[src/rtl/clock_set_ctrl_if.sv]
// Button/tick inputs and strobe/display outputs between the mode controller
// and its neighbours (debouncers, counter bank, display mux).
interface clock_set_ctrl_if;
  logic       sec_tick;
  logic       fast_tick;
  logic       mode_btn;
  logic       up_btn;
  logic       time_run;
  logic       sec_clr;
  logic       hour_inc;
  logic       min_inc;
  logic       ahour_inc;
  logic       amin_inc;
  logic       blink_h;
  logic       blink_m;
  logic       disp_alm;
  logic       alm_on;
  logic [2:0] state;

  modport master (
    output sec_tick, fast_tick, mode_btn, up_btn,
    input  time_run, sec_clr, hour_inc, min_inc, ahour_inc, amin_inc,
           blink_h, blink_m, disp_alm, alm_on, state
  );

  modport slave (
    input  sec_tick, fast_tick, mode_btn, up_btn,
    output time_run, sec_clr, hour_inc, min_inc, ahour_inc, amin_inc,
           blink_h, blink_m, disp_alm, alm_on, state
  );
endinterface

[src/rtl/clock_set_ctrl.sv]
// Mode/set controller for the 24-hour clock: button edges to counter strobes,
// auto-repeat, blink and inactivity timeout. Macro CLKSET_ALARM_TOGGLE_EN adds UP-in-RUN alarm toggling.
module clock_set_ctrl #(
  parameter int RPT_DLY    = 5,
  parameter int RPT_PER    = 2,
  parameter int BLINK_HALF = 5,
  parameter int TIMEOUT    = 30
) (
  input  logic            clk,
  input  logic            rst,
  clock_set_ctrl_if.slave bus
);

  localparam int RW = $clog2(RPT_DLY + 1);
  localparam int BW = $clog2(BLINK_HALF + 1);
  localparam int TW = $clog2(TIMEOUT + 1);

  typedef enum logic [2:0] {
    RUN   = 3'd0,
    SET_H = 3'd1,
    SET_M = 3'd2,
    ALM_H = 3'd3,
    ALM_M = 3'd4
  } state_t;

  state_t          state_q, state_n;
  logic            mode_p0, up_p0;
  logic [RW-1:0]   rpt_cnt, rpt_cnt_n;
  logic            blk, blk_n;
  logic [BW-1:0]   blink_cnt, blink_cnt_n;
  logic            phase, phase_n;
  logic [TW-1:0]   to_cnt, to_cnt_n;
  logic            alm_q, alm_n;

  logic            time_run_q, sec_clr_q, hour_q, min_q, ahour_q, amin_q;
  logic            blink_h_q, blink_m_q, disp_alm_q;

  logic            mode_edge, up_edge, set_st, time_set, timeout_hit, chg;
  logic            rpt_hit, strobe, sec_clr_n;

  always_comb begin
    mode_edge   = bus.mode_btn & ~mode_p0;
    up_edge     = bus.up_btn & ~up_p0;
    set_st      = (state_q == SET_H) || (state_q == SET_M) ||
                  (state_q == ALM_H) || (state_q == ALM_M);
    time_set    = (state_q == SET_H) || (state_q == SET_M);
    timeout_hit = set_st && bus.sec_tick && (to_cnt == TW'(TIMEOUT - 1));

    state_n = state_q;
    case (state_q)
      RUN:     if (mode_edge) state_n = SET_H;
      SET_H:   if (mode_edge) state_n = SET_M;
      SET_M:   if (mode_edge) state_n = ALM_H;
      ALM_H:   if (mode_edge) state_n = ALM_M;
      ALM_M:   if (mode_edge) state_n = RUN;
      default: state_n = RUN;
    endcase
    if (timeout_hit) state_n = RUN;
    chg = (state_n != state_q);

    // A UP level carried across a mode change stays blocked until released.
    rpt_cnt_n = '0;
    rpt_hit   = 1'b0;
    if (set_st && bus.up_btn && !blk && !chg) begin
      rpt_cnt_n = rpt_cnt;
      if (bus.fast_tick) begin
        if (rpt_cnt + 1'b1 == RW'(RPT_DLY)) begin
          rpt_hit   = 1'b1;
          rpt_cnt_n = RW'(RPT_DLY - RPT_PER);
        end else begin
          rpt_cnt_n = rpt_cnt + 1'b1;
        end
      end
    end
    strobe = set_st && !chg && (up_edge || rpt_hit);

    if (!bus.up_btn)  blk_n = 1'b0;
    else if (chg)     blk_n = 1'b1;
    else              blk_n = blk;

    if (chg || mode_edge || up_edge || rpt_hit || !set_st) to_cnt_n = '0;
    else if (bus.sec_tick)                                 to_cnt_n = to_cnt + 1'b1;
    else                                                   to_cnt_n = to_cnt;

    phase_n     = phase;
    blink_cnt_n = blink_cnt;
    if (strobe || chg) begin
      phase_n     = 1'b0;
      blink_cnt_n = '0;
    end else if (bus.fast_tick) begin
      if (blink_cnt == BW'(BLINK_HALF - 1)) begin
        phase_n     = ~phase;
        blink_cnt_n = '0;
      end else begin
        blink_cnt_n = blink_cnt + 1'b1;
      end
    end

    sec_clr_n = time_set && chg && !((state_n == SET_H) || (state_n == SET_M));

`ifdef CLKSET_ALARM_TOGGLE_EN
    alm_n = alm_q ^ ((state_q == RUN) && up_edge && !mode_edge);
`else
    alm_n = 1'b1;
`endif
  end

  // Registered state, edge history and counters
  always_ff @(posedge clk or posedge rst) begin
    if (rst) begin
      state_q   <= RUN;
      mode_p0   <= 1'b0;
      up_p0     <= 1'b0;
      rpt_cnt   <= '0;
      blk       <= 1'b0;
      blink_cnt <= '0;
      phase     <= 1'b0;
      to_cnt    <= '0;
      alm_q     <= 1'b1;
    end else begin
      state_q   <= state_n;
      mode_p0   <= bus.mode_btn;
      up_p0     <= bus.up_btn;
      rpt_cnt   <= rpt_cnt_n;
      blk       <= blk_n;
      blink_cnt <= blink_cnt_n;
      phase     <= phase_n;
      to_cnt    <= to_cnt_n;
      alm_q     <= alm_n;
    end
  end

  // Registered outputs, all derived from the next-cycle view
  always_ff @(posedge clk or posedge rst) begin
    if (rst) begin
      time_run_q <= 1'b1;
      sec_clr_q  <= 1'b0;
      hour_q     <= 1'b0;
      min_q      <= 1'b0;
      ahour_q    <= 1'b0;
      amin_q     <= 1'b0;
      blink_h_q  <= 1'b0;
      blink_m_q  <= 1'b0;
      disp_alm_q <= 1'b0;
    end else begin
      time_run_q <= !((state_n == SET_H) || (state_n == SET_M));
      sec_clr_q  <= sec_clr_n;
      hour_q     <= strobe && (state_q == SET_H);
      min_q      <= strobe && (state_q == SET_M);
      ahour_q    <= strobe && (state_q == ALM_H);
      amin_q     <= strobe && (state_q == ALM_M);
      blink_h_q  <= phase_n && ((state_n == SET_H) || (state_n == ALM_H));
      blink_m_q  <= phase_n && ((state_n == SET_M) || (state_n == ALM_M));
      disp_alm_q <= (state_n == ALM_H) || (state_n == ALM_M);
    end
  end

  assign bus.state     = state_q;
  assign bus.time_run  = time_run_q;
  assign bus.sec_clr   = sec_clr_q;
  assign bus.hour_inc  = hour_q;
  assign bus.min_inc   = min_q;
  assign bus.ahour_inc = ahour_q;
  assign bus.amin_inc  = amin_q;
  assign bus.blink_h   = blink_h_q;
  assign bus.blink_m   = blink_m_q;
  assign bus.disp_alm  = disp_alm_q;
  assign bus.alm_on    = alm_q;

endmodule

[src/flat_wrapper.sv]
// flat-port wrapper written by rule: the top's interface ports become plain ports
module clock_set_ctrl_flat 
#(
  parameter int RPT_DLY    = 5,
  parameter int RPT_PER    = 2,
  parameter int BLINK_HALF = 5,
  parameter int TIMEOUT    = 30
)
  (clk, rst, bus_sec_tick, bus_fast_tick, bus_mode_btn, bus_up_btn, bus_time_run, bus_sec_clr, bus_hour_inc, bus_min_inc, bus_ahour_inc, bus_amin_inc, bus_blink_h, bus_blink_m, bus_disp_alm, bus_alm_on, bus_state);
  clock_set_ctrl_if bus_i ();
  input  logic clk;
  input  logic rst;
  input wire logic [$bits(bus_i.sec_tick)-1:0] bus_sec_tick;
  input wire logic [$bits(bus_i.fast_tick)-1:0] bus_fast_tick;
  input wire logic [$bits(bus_i.mode_btn)-1:0] bus_mode_btn;
  input wire logic [$bits(bus_i.up_btn)-1:0] bus_up_btn;
  output wire logic [$bits(bus_i.time_run)-1:0] bus_time_run;
  output wire logic [$bits(bus_i.sec_clr)-1:0] bus_sec_clr;
  output wire logic [$bits(bus_i.hour_inc)-1:0] bus_hour_inc;
  output wire logic [$bits(bus_i.min_inc)-1:0] bus_min_inc;
  output wire logic [$bits(bus_i.ahour_inc)-1:0] bus_ahour_inc;
  output wire logic [$bits(bus_i.amin_inc)-1:0] bus_amin_inc;
  output wire logic [$bits(bus_i.blink_h)-1:0] bus_blink_h;
  output wire logic [$bits(bus_i.blink_m)-1:0] bus_blink_m;
  output wire logic [$bits(bus_i.disp_alm)-1:0] bus_disp_alm;
  output wire logic [$bits(bus_i.alm_on)-1:0] bus_alm_on;
  output wire logic [$bits(bus_i.state)-1:0] bus_state;
  assign bus_i.sec_tick = bus_sec_tick;
  assign bus_i.fast_tick = bus_fast_tick;
  assign bus_i.mode_btn = bus_mode_btn;
  assign bus_i.up_btn = bus_up_btn;
  assign bus_time_run = bus_i.time_run;
  assign bus_sec_clr = bus_i.sec_clr;
  assign bus_hour_inc = bus_i.hour_inc;
  assign bus_min_inc = bus_i.min_inc;
  assign bus_ahour_inc = bus_i.ahour_inc;
  assign bus_amin_inc = bus_i.amin_inc;
  assign bus_blink_h = bus_i.blink_h;
  assign bus_blink_m = bus_i.blink_m;
  assign bus_disp_alm = bus_i.disp_alm;
  assign bus_alm_on = bus_i.alm_on;
  assign bus_state = bus_i.state;
  clock_set_ctrl #(.RPT_DLY(RPT_DLY), .RPT_PER(RPT_PER), .BLINK_HALF(BLINK_HALF), .TIMEOUT(TIMEOUT)) u_core (.clk(clk), .rst(rst), .bus(bus_i));
endmodule
[config.mk]
export PLATFORM = asap7
export DESIGN_NAME = clock_set_ctrl_flat
export DESIGN_NICKNAME = d
export VERILOG_FILES = /design/src/rtl/clock_set_ctrl_if.sv /design/src/rtl/clock_set_ctrl.sv /design/src/flat_wrapper.sv
export SDC_FILE = /design/constraint.sdc
export NUM_CORES = 1
export LEC_CHECK = 0
export ABC_AREA = 0
export BUFFER_PORTS_ARGS = -buffer_cell BUFx2_ASAP7_75t_R
export CAP_MARGIN = 30
export CORE_ASPECT_RATIO = 1.4
export CORE_MARGIN = 3
export CORE_UTILIZATION = 51
export CORNER = TC
export DETAILED_ROUTE_END_ITERATION = 8
export GPL_TIMING_DRIVEN = 1
export PLACE_DENSITY = 0.78
export SYNTH_ARGS = -nofsm -noshare
export SYNTH_HDL_FRONTEND = slang
export SYNTH_SLANG_ARGS = --single-unit
[constraint.sdc]
# times in ps, capacitances in fF
create_clock -name clk -period 420 [get_ports clk]
set_input_delay 0 -clock clk [delete_from_list [all_inputs] [get_ports clk]]
set_output_delay 0 -clock clk [all_outputs]
set_load 2 [all_outputs]
==> results.sh <==
export IMPL_status="finished, final reports clean"
export IMPL_max_clock_path_buffers=2
export IMPL_final_hold_violation_count=0
export IMPL_worst_pin_slew_ps=95.93
export IMPL_drtPass1Iterations=3
export IMPL_fin_nets=208
export IMPL_stdcell_area_um2=25.53
export IMPL_clock_skew_ps=5.352
export IMPL_slew_limit_headroom_pct=70.02
export IMPL_htree_levels=1
export IMPL_avgSynthCellArea_um2=0.1415
export IMPL_worstHoldPathType="primary input to asynchronous set/reset pin"
export IMPL_die_h_um=13.56
export IMPL_grt_max_degree=28
export IMPL_max_freq_mhz=3053
export IMPL_hpwl_um=285.9
export IMPL_gp_congestion=0.4900
export IMPL_p_leak_nw=16.72
export IMPL_detail_route_antenna_nets=0
export IMPL_wl_m4_um=36
export IMPL_post_dp_cell_area_um2=24.16
export IMPL_clk_latency_ps=51
export IMPL_drive_gt1_share_pct=35.82
export IMPL_vias=1418
export IMPL_wire_per_inst_um=1.478
export IMPL_fin_crit_sh_pct=77.98
export IMPL_via_per_inst=5.561
export IMPL_fin_setup_tns_ps=0
export IMPL_cts_tree="done"
export IMPL_synth_area_um2=20.81
export IMPL_power_density_mw_per_mm2=8695
export IMPL_numCtsBuffers=3
export IMPL_rsz0062_at_grt="no"
export IMPL_end_kind="register"
export IMPL_ys_warn_count=1
export IMPL_cts_root_buffer="BUFx2"
export IMPL_grt_total_usage_pct=3.115
export IMPL_dr_wl_m3_um=205
export IMPL_max_vdd_ir_drop_v=0.003360
export IMPL_ioPinCount=19
export IMPL_final_setup_viol_count=0
export IMPL_path_clk_slew_ps=45
export IMPL_synth_seq_cells=27
export IMPL_drc=0
export IMPL_start_util_pct=53.39
export IMPL_ys_seq_area_share_pct=49.19
export IMPL_cts_sinks=27
export IMPL_worst_setup_path_start_kind="register"
export IMPL_grt_pass1_vias=1373
export IMPL_r2r_slack_ps=92
export IMPL_antenna_cells=0
export IMPL_place_port_buffers=17
export IMPL_cp_max_fo=12
export IMPL_syn2layout_area_growth_pct=22.70
export IMPL_postSynthCellCount=147
export IMPL_die_area_um2=154.5
export IMPL_period_minus_slack_ps=327.5
export IMPL_wl_m2_um=129
export IMPL_drt_initial_drc_count=45
export IMPL_rows=27
export IMPL_r2r_worst_path_cells=5
export IMPL_slew_violations=0
export IMPL_total_power_mw=0.2220
export IMPL_grt_pass1_wl_um=634
export IMPL_postCtsSetupRepairBufs=0
export IMPL_drv_cap=0
export IMPL_crit_type="register to register"
export IMPL_die_w_um=11.40
export IMPL_cp_data_required_time_ps=470
export IMPL_arrival_ps=377
export IMPL_overflow=0
export IMPL_yosys_cell_types_count=25
export IMPL_core_area_um2=38.97
export IMPL_wl_um=377
## cell usage after synthesis, drive strengths merged
cell type | n | area (um^2)
DFFASRHQN | 27 | 10.24
INV | 25 | 1.152
AND3 | 15 | 1.312
AND2 | 13 | 1.137
BUF | 8 | 0.7290
NAND2 | 8 | 0.6998
AO21 | 7 | 0.6124
AND4 | 6 | 0.6561
OA211 | 5 | 0.5832
OA21 | 5 | 0.5103
OR3 | 5 | 0.4374
OAI21 | 4 | 0.4666
XNOR2 | 4 | 0.6415
NOR2 | 3 | 0.2624
OR2 | 3 | 0.2624
MAJ | 2 | 0.2624
OR5 | 2 | 0.2333
AO22 | 1 | 0.1312
AO32 | 1 | 0.1166
NOR3 | 1 | 0.1604
TIEHI | 1 | 0.04374
XOR2 | 1 | 0.1604
## power by group
group	total, mW	internal (mW)	switching (mW)
sequential	0.0879	0.0709	0.0170
clock	0.0398	0.0174	0.0224
combinational	0.0943	0.0484	0.0459
## worst max-delay path, stage by stage, from the launching register on
cell	delay (ps)
DFFASRHQNx1	75
OR2x2	30
OR5x1	80
OA211x2	61
MAJx2	37
OA211x2	41
## through the flow
stage,utilization (%),setup slack (ps),cells,hold WS [ps]
floorplan,-,152.6,174,-10.38
global placement,61.99,104.8,238,7.375
detailed placement,61.99,100.1,238,7.500
CTS,65.32,97.18,254,1.562
global route,65.51,86.39,255,5.630
finish,65.51,92.48,255,5.611
## area by class of cell
cell class / count / area [um^2]
multi-input combinational: 86 / 8.646
tie: 28 / 1.225
tap: 54 / 1.575
clock buffer: 4 / 0.4228
sequential: 27 / 10.24
inverter: 25 / 1.152
timing repair buffer: 31 / 2.274
fill: 193 / 13.44
## repair_timing
action,CTS,global route
gates resized for setup,0,0
hold buffers,12,1
hold endpoints to repair,37,1
## registers in the layout, summed over array words and instances (netlist names), 3 cells and up
signal	cells
u_core.blink_cnt	3
u_core.bus.state	3
u_core.rpt_cnt	3
u_core.to_cnt	5
## final timing paths
| check | endpoint | from |
|---|---|---|
| worst min register to register | u_core.to_cnt[3] | u_core.to_cnt[3] |
| worst max-delay path | u_core.blink_cnt[0] | u_core.to_cnt[2] |
| max in group asynchronous | u_core.bus.time_run | rst |
| worst min-delay path | u_core.bus.ahour_inc | rst |
| worst max register to register | u_core.blink_cnt[0] | u_core.to_cnt[2] |
| min in group clk | u_core.mode_p0 | bus_mode_btn |
## cell families after synthesis
kind of cell,share of synthesized area (%)
buffers and inverters,9.040
AND/OR/NAND/NOR,24.81
flip-flops,49.19
adder cells (fa/ha/maj),1.261
other,0.2102
XOR/XNOR,3.854
AO/OA/AOI/OAI,11.63
## placed cells by master, fill, tap and decap left out, drive strengths merged
master	instances
BUF	35
TIEHI	28
DFFASRHQN	27
INV	25
AND3	15
AND2	13
NAND2	8
AO21	7
AND4	6
OA21	5
OR3	5
OA211	5
OAI21	4
XNOR2	4
NOR2	3
OR2	3
OR5	2
MAJ	2
XOR2	1
AO22	1
NOR3	1
AO32	1
## layer usage
layer | share of wire (%) | track usage [%]
M7 | 0 | 0
M6 | 0 | 0
M5 | 1.3 | 0.7574
M4 | 9.5 | 1.226
M3 | 54 | 7.009
M2 | 34 | 5.906
Power figures use the tool's default switching activity.
